<file path="config.mk">
export PLATFORM = asap7
export DESIGN_NAME = if_stage
export DESIGN_NICKNAME = d
export VERILOG_FILES = /design/src/rtl/if_stage_pkg.sv /design/src/rtl/if_stage_next_pc_sel.sv /design/src/rtl/if_stage.sv
export SDC_FILE = /design/constraint.sdc
export NUM_CORES = 1
export LEC_CHECK = 0
export BUFFER_PORTS_ARGS = -buffer_cell BUFx2_ASAP7_75t_R
export CAP_MARGIN = 10
export CORE_MARGIN = 2
export CORE_UTILIZATION = 45
export CORNER = TC
export DETAILED_ROUTE_END_ITERATION = 8
export PLACE_DENSITY = 0.68
export SYNTH_ARGS = -nofsm -noshare
export SYNTH_HDL_FRONTEND = slang
export SYNTH_SLANG_ARGS = --single-unit
</file>
<file path="constraint.sdc">
# times in ps, capacitances in fF
create_clock -name clk -period 430 [get_ports clk]
set_input_delay 64.5 -clock clk [delete_from_list [all_inputs] [get_ports clk]]
set_output_delay 64.5 -clock clk [all_outputs]
set_load 1 [all_outputs]
</file>
<file path="src/rtl/if_stage_pkg.sv">
// Shared fetch-pipeline definitions: redirect encodings, bubble word, fetch FSM states.
package if_stage_pkg;

  localparam logic [1:0] PC_SRC_SEQ = 2'b00;
  localparam logic [1:0] PC_SRC_BR  = 2'b01;
  localparam logic [1:0] PC_SRC_J   = 2'b10;
  localparam logic [1:0] PC_SRC_JR  = 2'b11;

  localparam logic [31:0] NOP_INS_DEFAULT = 32'h0000_0000;

  typedef enum logic [1:0] {
    REQ,
    HOLD,
    DROP
  } fetch_state_t;

endpackage

</file>
<file path="src/rtl/if_stage_next_pc_sel.sv">
// Redirect target mux: branch target, jump into current 256 MB region, or jr register.
module next_pc_sel
  import if_stage_pkg::*;
(
  input  logic [1:0]  i_pc_src,
  input  logic [31:0] i_branch,
  input  logic [27:0] i_offset28,
  input  logic [31:0] i_rs,
  input  logic [31:0] i_pc_4,
  output logic [31:0] o_target
);

  always_comb begin
    case (i_pc_src)
      PC_SRC_BR: o_target = i_branch;
      PC_SRC_J:  o_target = {i_pc_4[31:28], i_offset28};
      PC_SRC_JR: o_target = i_rs;
      default:   o_target = i_pc_4;
    endcase
  end

endmodule

</file>
<file path="src/rtl/if_stage.sv">
// MIPS instruction-fetch stage: PC, single-outstanding imem handshake, IF/ID register.
// Optional performance counters are enabled by defining IF_PERF_CNT_EN.
module if_stage
  import if_stage_pkg::*;
#(
  parameter logic [31:0] RESET_PC = 32'h0000_0000,
  parameter logic [31:0] NOP_INS  = NOP_INS_DEFAULT
) (
  input  logic        clk,
  input  logic        reset,
  input  logic        stall,
  input  logic [1:0]  pc_src,
  input  logic [31:0] branch,
  input  logic [27:0] offset28,
  input  logic [31:0] rs,
  input  logic        if_flush,
  output logic        imem_req,
  output logic [31:0] imem_addr,
  input  logic [31:0] imem_rdata,
  input  logic        imem_ready,
  output logic [31:0] pc_4_out,
  output logic [31:0] ins_out,
  output logic        ifid_valid
`ifdef IF_PERF_CNT_EN
  ,
  output logic [31:0] perf_fetch,
  output logic [31:0] perf_squash,
  output logic [31:0] perf_wait
`endif
);

  fetch_state_t r_state;
  logic [31:0]  r_pc;
  logic [31:0]  r_pc_tgt;
  logic [31:0]  r_hold_ins;
  logic [31:0]  r_ins;
  logic [31:0]  r_pc_4;
  logic         r_valid;

  logic         w_redir;
  logic         w_deliver;
  logic [31:0]  w_target;
  logic [31:0]  w_word;
  logic [31:0]  w_word_pc_4;

  // A held decode instruction has not made its final decision, so redirects wait.
  assign w_redir = if_flush & (pc_src != PC_SRC_SEQ) & ~stall;

  next_pc_sel u_next_pc_sel (
    .i_pc_src   (pc_src),
    .i_branch   (branch),
    .i_offset28 (offset28),
    .i_rs       (rs),
    .i_pc_4     (r_pc_4),
    .o_target   (w_target)
  );

  // In HOLD the PC has already advanced past the buffered word, so it is that word's PC+4.
  always_comb begin
    w_deliver   = 1'b0;
    w_word      = imem_rdata;
    w_word_pc_4 = r_pc + 32'd4;
    case (r_state)
      REQ:  w_deliver = imem_ready & ~stall & ~w_redir;
      HOLD: begin
        w_deliver   = ~stall & ~w_redir;
        w_word      = r_hold_ins;
        w_word_pc_4 = r_pc;
      end
      default: w_deliver = 1'b0;
    endcase
  end

  always_ff @(posedge clk) begin
    if (reset) begin
      r_state    <= REQ;
      r_pc       <= RESET_PC;
      r_pc_tgt   <= RESET_PC;
      r_hold_ins <= NOP_INS;
      r_ins      <= NOP_INS;
      r_pc_4     <= 32'd0;
      r_valid    <= 1'b0;
    end else begin
      case (r_state)
        REQ: begin
          if (imem_ready) begin
            if (w_redir) begin
              r_pc <= w_target;
            end else begin
              r_pc <= r_pc + 32'd4;
              if (stall) begin
                r_hold_ins <= imem_rdata;
                r_state    <= HOLD;
              end
            end
          end else if (w_redir) begin
            r_pc_tgt <= w_target;
            r_state  <= DROP;
          end
        end
        HOLD: begin
          if (!stall) begin
            if (w_redir) r_pc <= w_target;
            r_state <= REQ;
          end
        end
        DROP: begin
          if (imem_ready) begin
            r_pc    <= w_redir ? w_target : r_pc_tgt;
            r_state <= REQ;
          end else if (w_redir) begin
            r_pc_tgt <= w_target;
          end
        end
        default: r_state <= REQ;
      endcase

      if (!stall) begin
        if (w_deliver) begin
          r_ins   <= w_word;
          r_pc_4  <= w_word_pc_4;
          r_valid <= 1'b1;
        end else begin
          r_ins   <= NOP_INS;
          r_valid <= 1'b0;
        end
      end
    end
  end

  assign imem_req   = (r_state != HOLD);
  assign imem_addr  = r_pc;
  assign pc_4_out   = r_pc_4;
  assign ins_out    = r_ins;
  assign ifid_valid = r_valid;

`ifdef IF_PERF_CNT_EN
  logic [31:0] r_perf_fetch;
  logic [31:0] r_perf_squash;
  logic [31:0] r_perf_wait;
  logic        w_squash;
  logic        w_wait;

  assign w_squash = ((r_state == REQ)  & imem_ready & w_redir) |
                    ((r_state == HOLD) & ~stall & w_redir) |
                    ((r_state == DROP) & imem_ready);
  assign w_wait   = imem_req & ~imem_ready;

  always_ff @(posedge clk) begin
    if (reset) begin
      r_perf_fetch  <= 32'd0;
      r_perf_squash <= 32'd0;
      r_perf_wait   <= 32'd0;
    end else begin
      if (w_deliver && r_perf_fetch != 32'hFFFF_FFFF) r_perf_fetch <= r_perf_fetch + 32'd1;
      if (w_squash && r_perf_squash != 32'hFFFF_FFFF) r_perf_squash <= r_perf_squash + 32'd1;
      if (w_wait && r_perf_wait != 32'hFFFF_FFFF) r_perf_wait <= r_perf_wait + 32'd1;
    end
  end

  assign perf_fetch  = r_perf_fetch;
  assign perf_squash = r_perf_squash;
  assign perf_wait   = r_perf_wait;
`endif

endmodule
</file>
## After elaboration in Yosys (flattened, before gate mapping)

Cells that the tools add are included.

| operators by class | value |
|---|---|
| reductions and logical operators | 9 |
| muxes and demuxes | 20 |
| add/subtract/negate cells | 1 |
| bitwise operators | 8 |
| eq/ne operators | 13 |

Operators by type and width:

| operator | number |
|---|---|
| $mux W32 | 9 |
| $pmux W32 S3 | 2 |
| $add A32 B3 Y32 const B | 1 |
| $mux W2 | 6 |
| $reduce_and A5 Y1 | 2 |
| $ne A3 B3 Y1 const B | 3 |
| $ne A2 B2 Y1 const B | 4 |
| $eq A2 B2 Y1 const B | 3 |
| $pmux W2 S3 | 1 |
| $and A1 B1 Y1 | 5 |
| $eq A2 B1 Y1 const B | 2 |
| $reduce_and A2 Y1 | 2 |
| $reduce_and A4 Y1 | 1 |
| $not A1 Y1 | 3 |
| $reduce_bool A3 Y1 | 1 |
| $logic_not A2 Y1 | 1 |
| $ne A2 B1 Y1 const B | 1 |
| $pmux W1 S2 | 1 |
| $reduce_bool A2 Y1 | 1 |
| $reduce_or A2 Y1 | 1 |
| $mux W1 | 1 |

| storage, ports and cells | value |
|---|---|
| bits in registers | 163 |
| logic and storage cells | 58 |

## Logic depth before layout (Yosys ltp)

Gate-level depths: netlist of run 1.

| depth | value |
|---|---|
| depth after elaboration | 7 |
| gate-level depth with buffers | 9 |
| gate-level depth less buffers | 7 |

## Cells and area by module

Synthesis of run 1 repeated with hierarchy kept, for this count alone.

| second synthesis, totals | value |
|---|---|
| cell total of the unflattened synthesis | 1265 |
| area total of the unflattened synthesis | 149.387 sq um |

By module, submodules not included:

| module | sequential area each (sq um) | times used | cells each | area an instance (sq um) |
|---|---|---|---|---|
| if_stage | 47.531 | 1 | 1032 | 127.604 |
| next_pc_sel | 0.000 | 1 | 233 | 21.783 |

## Least setup slack after synthesis of run 1

OpenSTA, ideal clock, no wires.

| timing path | value |
|---|---|
| kind | input to register |
| start point | in stall |
| end point | reg r_pc_tgt[13] |
| library setup time | 20.1 ps |
| arrival time | 317.6 ps |
| stages | 8 |
| buffers on the path | 3 |
| setup slack | 92.3 ps |
| cells stage by stage | BUFx2 -> INVx1 -> NAND2x1 -> BUFx2 -> NOR2x1 -> BUFx2 -> NAND2x1 -> OA211x2 |

| on the way | value |
|---|---|
| cells in the longest elaborated chain, start to end | 3 |

Ends and longest elaborated chain:

| element | line | text |
|---|---|---|
| from (decl) | if_stage.sv:11 | `input logic stall,` |
| $not A1 Y1 (no source line) | - |  |
| $and A1 B1 Y1 | if_stage.sv:47 | `assign w_redir = if_flush & (pc_src != PC_SRC_SEQ) & ~stall;` |
| $mux W32 | - |  |
| to (signal assigned) | if_stage.sv:97 | `r_pc_tgt <= w_target;` |
| to (signal assigned) | if_stage.sv:112 | `r_pc_tgt <= w_target;` |
| to (decl) | if_stage.sv:34 | `logic [31:0] r_pc_tgt;` |

No other way between the ends.
A chain may end at the register's enable or synchronous reset.

## Worst setup path in the final report of run 1

| timing path | value |
|---|---|
| start point | reg r_state[1] |
| end point | out imem_req |

| on the way | value |
|---|---|
| cells in the longest elaborated chain, start to end | 1 |

Ends and longest elaborated chain:

| element | line | text |
|---|---|---|
| from (decl) | if_stage.sv:32 | `fetch_state_t r_state;` |
| from (signal assigned) | if_stage.sv:76 | `r_state <= REQ;` |
| from (signal assigned) | if_stage.sv:93 | `r_state <= HOLD;` |
| from (signal assigned) | if_stage.sv:98 | `r_state <= DROP;` |
| $ne A2 B1 Y1 | if_stage.sv:131 | `assign imem_req = (r_state != HOLD);` |
| to (decl) | if_stage.sv:17 | `output logic imem_req,` |

No other way between the ends.

==> impl_metrics.json, run 1 <==
{
  "cts_max_path_buffers": 2,
  "peakVddDrop_uv": 2880,
  "grt_pass1_vias": 10700,
  "gp_congestion": 0.576,
  "hold_depth": 2,
  "grt_use_m2_pct": 23.9,
  "die_area_um2": 497,
  "finalInstanceArea_um2": 171,
  "cts_tree": "done",
  "synthesis.area_um2": 151,
  "cts_setup_buffers": 0,
  "hp-class": "in2reg",
  "place.port_buffers": 228,
  "worstPathArrival_ps": 343,
  "ant_nets": 0,
  "crit_path_start": "r_state[1]$_SDFFE_PP0P_",
  "core_area_um2": 329,
  "grt.total_usage_pct": 9.89,
  "synth.top_cell.area_share_pct": 31.6,
  "cts_sinks": 163,
  "critPathRequiredTime_ps": 366,
  "finalSetupViolCount": 0,
  "grtUsagem4_pct": 4.70,
  "r2r_cells": 6,
  "postLayoutCoreUtil_pct": 52.0,
  "power_density_nw_per_um2": 7050,
  "wirelength_um": 4230,
  "num_rows": 67,
  "fin_nets": 1557,
  "final_max_slew_viol_count": 0,
  "hold_start": "imem_rdata[31]",
  "relSlewSlack_pct": 42.0,
  "htreeDepth": 4,
  "yosysTopAreaCell": "DFFHQNx1",
  "area_delta_synth_final_pct": 13.6,
  "synth_seq_cells": 163,
  "first_iter_violations": 357,
  "placed_area_um2": 166,
  "min_period_ps": 407,
  "syn_area_per_cell_um2": 0.120,
  "clk_pin_slew_worst_paths_ps": 17,
  "drive_above_1_share_pct": 41.7,
  "path_max_fanout": 18,
  "drc_errors": 0,
  "cts-resized-gates": 0,
  "cts-hold-fix-buffers": 0,
  "dr.pass1.iters": 4,
  "fin_crit_sh_pct": 94.7,
  "end_kind": "output port",
  "hold_violations": 0,
  "ys_warn_count": 1,
  "p_leak_nw": 151,
  "numCtsBuffers": 17,
  "overflow": 0,
  "clock_latency_ps": 86,
  "max-cap-violations": 0,
  "vias": 12500,
  "synth_cells": 1259,
  "clock-skew-final_ps": 5.46,
  "rr_startpoint": "imem_addr[4]$_SDFFE_PP0P_",
  "crit_type": "reg2out",
  "start_util_pct": 45.7,
  "rsz0062_at_grt": "false",
  "fmax_mhz": 2460,
  "worstMarginPinSlew_ps": 185,
  "wire_per_inst_um": 2.70,
  "top_usage_layer": "M2",
  "viasPerCell": 7.98,
  "hpwl_um": 3160,
  "seq_area_frac_synth_pct": 31.6,
  "die_x_um": 22.3,
  "status": "completed",
  "startpoint_type": "register",
  "holdWs_ps": 11.8,
  "ff2ff_setup_slack_ps": 42,
  "clockRootBuffer": "BUFx4",
  "synth.area.top_cells": "DFFHQNx1, OA211x2, NAND2x1",
  "ys_types": 33,
  "syn-num-nets": 1390,
  "finalSetupTns_ps": 0,
  "grt_pass1_wl_um": 6280,
  "io_pins": 229,
  "grt_max_degree": 67,
  "grt_use_m3_pct": 17.4,
  "die_h_um": 22.3,
  "n_antenna_cell": 0
}
[state kept, by name, indices dropped and copies added, names as in the netlist]
name / flops
imem_addr: 32
ins_out: 32
pc_4_out: 32
r_hold_ins: 32
r_pc_tgt: 32
r_state: 2
ifid_valid: 1
[cell families after synthesis]
family,share of synthesized area [%]
xor+xnor,1.92
simple gates,21.1
compound gates,35.5
flops,31.6
buf+inv,9.90
[metal layers]
metal  wire [um]  vias to the layer above
M1             -                     4743
M2          1730                     6713
M3          1790                      948
M4           579                      117
M5           122                       12
M6            10                        0
M7             0                        -
[layout by cell type (no fill, tap or decap), types with 2 or more instances in the layout]
cell	count
NAND2x1	161
OR5x1	6
INVx1	137
AND2x2	65
XNOR2x2	17
AOI221x1	23
OR3x1	29
OA21x2	50
DFFHQNx1	162
BUFx6f	2
AOI22x1	7
BUFx3	37
AO21x1	128
OR4x1	13
OAI21x1	40
OR2x2	28
OAI22x1	4
NOR3x1	2
AOI211x1	9
BUFx4f	4
OA211x2	131
OA22x2	3
BUFx2	230
AND3x1	14
AO221x1	4
AO211x2	5
BUFx10	20
AO32x1	54
AOI21x1	6
NOR2x1	35
[worst paths after layout]
| kind | end |
|---|---|
| setup reg to reg | pc_4_out[29]$_SDFFE_PP0P_ |
| setup / recovery | imem_req |
| hold / removal | r_hold_ins[31]$_SDFFE_PP0P_ |
| hold reg to reg | r_pc_tgt[21]$_SDFFE_PP0P_ |
[report_power, final]
part           total [mW]  switching, mW  internal (mW)
Combinational       0.285          0.145          0.141
Sequential          0.514         0.0251          0.488
Clock               0.407          0.168          0.239
[cells in the mapped netlist]
cell type	n
OA211x2	131
INVx1	138
AND2x2	65
BUFx3	3
OR4x2	1
AO21x1	128
BUFx2	114
NAND2x1	161
XOR2x2	1
AO211x2	5
AOI211x1	9
OA22x2	3
OAI21x1	40
AO32x1	54
OAI22x1	4
OR5x1	6
OR2x2	28
OR3x1	29
OR4x1	13
XNOR2x2	17
AO221x1	4
AND3x1	14
AOI21x1	6
NOR2x1	35
AO22x1	1
AOI22x1	7
NAND3x1	1
OA21x2	50
AOI221x1	23
BUFx6f	2
DFFHQNx1	163
AND4x1	1
NOR3x1	2
[critical path, cell delays in order, from the launching register on]
cell and delay [ps]:
DFFHQNx2 91, AND2x2 61, INVx1 24, BUFx3 41, BUFx2 31
[per-stage QoR]
step	std cells	power (mW)	setup WS, ps
detailed placement	1541	0.812	57.4
global route	1570	1.24	13.5
floorplan	1259	0.743	92.3
finish	1570	1.21	23.0
global placement	1541	0.810	59.6
CTS	1570	1.21	26.9
[layout make-up]
type / count / area (um2)
fill: 1762 / 158
multi-input combinational: 839 / 88.1
sequential: 163 / 47.5
timing repair buffer: 267 / 20.3
inverter: 138 / 6.05
clock buffer: 28 / 5.10
tap: 134 / 3.91
clock inverter: 1 / 0.0729
Power figures use the tool's default switching activity.
==> inputs of run 2 (changes only) <==
--- a/config.mk
+++ b/config.mk
@@ -14,4 +14,7 @@
 export PLACE_DENSITY = 0.68
 export SYNTH_ARGS = -nofsm -noshare
 export SYNTH_HDL_FRONTEND = slang
+export SYNTH_HIERARCHICAL = 1
+export SYNTH_MINIMUM_KEEP_SIZE = 0
 export SYNTH_SLANG_ARGS = --single-unit
+export TNS_END_PERCENT = 1
==> run 2 against run 1 <==
  * Routed wire length fell by 4.7%
  * Sequential share of layout area barely moved
  * Utilization rose by 0.87 points
  * Non-clock buffer count fell by 5
  * Combinational power rose by 2%
  * Critical endpoint is now pc_4_out[24]$_SDFFE_PP0P_
  * Fmax rose by 4.1%
  * First-iteration DRC count fell by 10%
==> impl_metrics.json, run 2 <==
{
  "synth_seq_cells": 163,
  "status": "completed",
  "syn-num-nets": 1396,
  "fin_nets": 1567,
  "power_frac_clock_pct": 34.4,
  "clk_pin_slew_worst_paths_ps": 22,
  "relSlewSlack_pct": 45.2,
  "wirelength_um": 4040,
  "worstPathArrival_ps": 472,
  "numCtsBuffers": 17,
  "fin_crit_sh_pct": 90.9,
  "seq_area_frac_synth_pct": 31.8,
  "layout_commonest_cell": "BUFx2",
  "io_pins": 229,
  "final_max_slew_viol_count": 0,
  "core_area_um2": 323,
  "switching_share_pct": 31.2,
  "grt_pass1_wl_um": 5980,
  "n_fill_cell": 1761,
  "cts_tree": "done",
  "hp-class": "in2reg",
  "num_rows": 66,
  "synth.area.top_cells": "DFFHQNx1, OA211x2, NAND2x1",
  "path_max_fanout": 16,
  "hpwl_um": 2920,
  "dr.pass1.iters": 4,
  "first_iter_violations": 321,
  "clock-skew-final_ps": 6.44,
  "fmax_mhz": 2560,
  "clock_latency_ps": 87,
  "synthMostInstantiatedCell": "NAND2x1",
  "die_h_um": 22.2,
  "power_frac_seq_pct": 41.9,
  "startpoint_type": "register",
  "end_kind": "register",
  "rr_startpoint": "imem_addr[7]$_SDFFE_PP0P_",
  "async_flop_share_pct": 0,
  "p_sw_uw": 382,
  "synth_cells": 1265,
  "ant_nets": 0,
  "area_delta_synth_final_pct": 14.3,
  "crit_path_top_delay_cell": "OR4x1",
  "synth.top_cell.area_share_pct": 31.8,
  "syn_area_per_cell_um2": 0.118,
  "die_x_um": 22.2,
  "finalInstanceArea_um2": 171,
  "rsz0062_at_grt": "false",
  "synthesis.area_um2": 149,
  "min_period_ps": 391,
  "finalSetupTns_ps": 0,
  "grt_max_degree": 100,
  "path_cells": "OR4x1 > OR4x1 > OR4x1 > OR2x2 > OA211x2 > OA21x2",
  "synth.cells.most_frequent": "NAND2x1, INVx1, OA211x2",
  "hold_depth": 2,
  "cts_sinks": 163,
  "max-cap-violations": 0,
  "grt.total_usage_pct": 9.55,
  "pwr-share-comb_pct": 23.8,
  "crit_top_cell": "OR4x1",
  "r2r_cells": 6,
  "die_area_um2": 494,
  "p_leak_nw": 151,
  "clockRootBuffer": "BUFx4",
  "place.port_buffers": 228,
  "ys_types": 35,
  "crit_path_start": "imem_addr[7]$_SDFFE_PP0P_",
  "viasPerCell": 7.73,
  "worstMarginPinSlew_ps": 175,
  "drive_above_1_share_pct": 42.4,
  "cpPeakStageDelay_ps": 90,
  "crit_type": "reg2reg",
  "mostFrequentLayoutCells": "BUFx2, NAND2x1, INVx1, OA211x2, DFFHQNx1",
  "yosysTopAreaCell": "DFFHQNx1",
  "critPathRequiredTime_ps": 511,
  "cts_setup_buffers": 0,
  "cts_max_path_buffers": 2,
  "vias": 12200,
  "ys_warn_count": 33,
  "htreeDepth": 4,
  "finalSetupViolCount": 0,
  "wire_per_inst_um": 2.55,
  "synth_ff_type": "DFFHQNx1",
  "power_density_nw_per_um2": 7170,
  "intPower_uw": 842,
  "n_antenna_cell": 0,
  "grt_pass1_vias": 10500,
  "hold_violations": 0,
  "gp_congestion": 0.571,
  "peakVddDrop_uv": 2590,
  "drc_errors": 0,
  "overflow": 0,
  "start_util_pct": 46.2,
  "hold_start": "imem_rdata[7]",
  "finalPower_mw": 1.22,
  "placed_area_um2": 165
}
-- run 2: changes by cell type after synthesis, moves of 20 or more --
cell	change
OA211x2	+35
OR2x2	-23
AO21x1	-36
NOR2x1	-23
NOR2x2	+28
NAND2x1	+20
INVx1	+41
-- run 2: critical path, delay by kind of cell, from the launching register on --
family           cells  cell delay [ps]
flip-flops           1               72
AO/OA/AOI/OAI        2               62
AND/OR/NAND/NOR      4              247
-- run 2: final cells by class --
type                            instances  area, um2  area share (%)
Clock buffer                           18       3.81            2.23
Clock inverter                         14       2.29            1.34
Inverter                              179       7.87            4.61
Multi-Input combinational cell        813       85.0            49.8
Sequential cell                       163       47.5            27.8
Tap cell                              132       3.85            2.25
Timing Repair Buffer                  262       20.4            12.0
-- run 2: stage by stage --
step / utilization (%) / setup slack [ps] / std cells / hold WS (ps)
after floorplan: - / 92.5 / 1265 / 56.3
after global routing: 52.8 / 30.2 / 1581 / 2.12
final: 52.8 / 39.0 / 1581 / 7.74
after global placement: 50.9 / 50.2 / 1549 / 58.4
after CTS: 52.8 / 12.9 / 1581 / 6.36
after detailed placement: 50.9 / 45.3 / 1549 / 58.4
-- run 2: power by group through the flow --
stage | clock network, mW | registers, mW | logic (mW)
2_1_floorplan | 0 | 0.526 | 0.227
3_3_place_gp | 0 | 0.529 | 0.289
3_5_place_dp | 0 | 0.529 | 0.291
4_1_cts | 0.422 | 0.513 | 0.292
5_1_grt | 0.436 | 0.514 | 0.306
6_report | 0.421 | 0.513 | 0.291
-- run 2: metal layers --
layer	GRT usage, %	vias up	wire (um)
M7	0	-	0
M6	0	0	0
M5	2.84	2	192
M4	3.79	168	502
M3	16.9	857	1730
M2	23.3	6485	1610
M1	-	4708	-
-- run 2: timing repair --
action	in CTS	in global routing
endpoints found under the setup margin	0	1
hold endpoints to repair	0	0
hold buffers	0	0
gates resized for setup	0	1
-- run 2: worst paths after layout --
check	end	slack, ps
worst max register to register	pc_4_out[24]$_SDFFE_PP0P_	39
worst min register to register	pc_4_out[16]$_SDFFE_PP0P_	58
worst min-delay path	r_hold_ins[7]$_SDFFE_PP0P_	8
worst max-delay path	pc_4_out[24]$_SDFFE_PP0P_	39
-- run 2: cells by family (layout without fill, tap and decap cells) --
family	Yosys count	after routing	synth area share, %
AO/OA/AOI/OAI	419	419	31.5
AND/OR/NAND/NOR	377	377	23.6
buffers and inverters	289	473	11.3
flip-flops	163	163	31.8
XOR/XNOR	17	17	1.83
==> inputs of run 3 (changes only) <==
--- a/config.mk
+++ b/config.mk
@@ -5,13 +5,12 @@
 export SDC_FILE = /design/constraint.sdc
 export NUM_CORES = 1
 export LEC_CHECK = 0
-export BUFFER_PORTS_ARGS = -buffer_cell BUFx2_ASAP7_75t_R
 export CAP_MARGIN = 10
 export CORE_MARGIN = 2
 export CORE_UTILIZATION = 45
 export CORNER = TC
 export DETAILED_ROUTE_END_ITERATION = 8
-export PLACE_DENSITY = 0.68
+export DONT_BUFFER_PORTS = 1
 export SYNTH_ARGS = -nofsm -noshare
 export SYNTH_HDL_FRONTEND = slang
 export SYNTH_HIERARCHICAL = 1
==> run 3 against run 2 <==
  * Non-clock buffer count fell by 187
  * Setup slack improved by 0.56 ps
  * Sequential share of layout area rose by 2.5 points
  * Design area fell by 8.4%
  * Utilization fell by 4.4 points
  * Critical path type unchanged
==> impl_metrics.json, run 3 (same netlist as run 2, synthesis figures left out) <==
{
  "die_h_um": 22.2,
  "relSlewSlack_pct": 38.9,
  "final-seq-area_um2": 47.5,
  "path_buf_inv": 0,
  "viasPerCell": 8.18,
  "n_fill_cell": 1708,
  "power_density_nw_per_um2": 7500,
  "clk_pin_slew_worst_paths_ps": 19,
  "area_delta_synth_final_pct": 4.77,
  "fmax_mhz": 2560,
  "cts_sinks": 163,
  "fin_nets": 1380,
  "first_iter_violations": 278,
  "cts-hold-fix-buffers": 36,
  "clock-skew-final_ps": 6.60,
  "cpPeakStageDelay_ps": 90,
  "core_area_um2": 323,
  "htreeDepth": 4,
  "dr.pass1.iters": 4,
  "cts_setup_buffers": 0,
  "crit_path_top_delay_cell": "OR4x1",
  "status": "completed",
  "layout_commonest_cell": "NAND2x1",
  "path_cells": "OR4x1 > OR4x1 > OR4x1 > OR2x2 > OA211x2 > OA21x2",
  "finalSetupTns_ps": 0,
  "cp_top_family": "simple AND/OR/NAND/NOR gates",
  "clock_latency_ps": 88,
  "ant_nets": 0,
  "drive_above_1_share_pct": 33.8,
  "drc_errors": 0,
  "place.port_buffers": 0,
  "final_max_slew_viol_count": 0,
  "cts_tree": "done",
  "hold_violations": 0,
  "die_x_um": 22.2,
  "hp-class": "in2reg",
  "wirelength_um": 4110,
  "grt_max_degree": 120,
  "finalSetupViolCount": 0,
  "end_kind": "register",
  "worstMarginPinSlew_ps": 196,
  "start_util_pct": 46.2,
  "numCtsBuffers": 17,
  "hpwl_um": 2880,
  "crit_top_cell": "OR4x1",
  "io_pins": 229,
  "wire_per_inst_um": 2.95,
  "overflow": 0,
  "clockRootBuffer": "BUFx4",
  "mostFrequentLayoutCells": "NAND2x1, INVx1, OA211x2, DFFHQNx1, AO21x1",
  "startpoint_type": "register",
  "cts-resized-gates": 0,
  "die_area_um2": 494,
  "p_leak_nw": 133,
  "vias": 11400,
  "grt.total_usage_pct": 9.76,
  "final_cells": 1394,
  "n_antenna_cell": 0,
  "max-cap-violations": 0,
  "min_period_ps": 390,
  "multiInputGateArea_um2": 85.0,
  "fin_crit_sh_pct": 90.8,
  "num_rows": 66,
  "rsz0062_at_grt": "false",
  "cts_max_path_buffers": 2,
  "peakVddDrop_uv": 3250,
  "crit_type": "reg2reg",
  "dpl.cell_count": 1320,
  "gp_congestion": 0.588,
  "grt_pass1_vias": 10000,
  "worstPathArrival_ps": 472,
  "path_max_fanout": 15,
  "critPathRequiredTime_ps": 512,
  "grt_pass1_wl_um": 5980
}
==> run 3: worst paths after layout <==
kind	from	end	slack, ps	depth (start not counted)
max	imem_addr[8]$_SDFFE_PP0P_	pc_4_out[24]$_SDFFE_PP0P_	40	6
min	imem_rdata[10]	r_hold_ins[10]$_SDFFE_PP0P_	7	2
max reg2reg	imem_addr[8]$_SDFFE_PP0P_	pc_4_out[24]$_SDFFE_PP0P_	40	6
min reg2reg	pc_4_out[12]$_SDFFE_PP0P_	pc_4_out[12]$_SDFFE_PP0P_	58	1
==> run 3: cell type report <==
class | instances | share of cell area (%)
Multi-Input combinational cell | 813 | 54.3
Sequential cell | 163 | 30.4
Inverter | 179 | 5.02
Timing Repair Buffer | 75 | 4.02
Clock buffer | 19 | 2.51
Tap cell | 132 | 2.46
Clock inverter | 13 | 1.29
==> run 3: metal layers <==
metal | wire, um | vias up | GRT usage (%)
M4 | 562 | 122 | 5.32
M3 | 1690 | 733 | 16.7
M6 | 0 | 0 | 0
M5 | 192 | 0 | 2.82
M7 | 0 | - | 0
M2 | 1670 | 6210 | 23.3
M1 | - | 4335 | -
==> run 3: per-stage QoR <==
| stage | power [mW] | utilization (%) | instance area [um2] | hold WS (ps) | worst slack, ps |
|---|---|---|---|---|---|
| 6_report | 1.17 | 48.4 | 157 | 7.13 | 39.5 |
| 5_1_grt | 1.21 | 48.4 | 157 | 0.0227 | 26.3 |
| 4_1_cts | 1.18 | 48.3 | 156 | 2.81 | 40.8 |
| 3_5_place_dp | 0.769 | 45.6 | 148 | 57.8 | 50.4 |
| 3_3_place_gp | 0.768 | 45.6 | 148 | 58.0 | 52.2 |
| 2_1_floorplan | 0.753 | - | 149 | 56.3 | 92.5 |
==> run 3: worst reg2reg max path, stage by stage (launching register included) <==
cell,delay [ps]
DFFHQNx1,68
OR4x1,60
OR4x1,91
OR4x1,71
OR2x2,33
OA211x2,37
OA21x2,25
==> run 3: where the power goes <==
group / switching (mW) / internal, mW / total [mW]
clock network: 0.202 / 0.210 / 0.412
logic: 0.128 / 0.120 / 0.248
registers: 0.0244 / 0.488 / 0.513
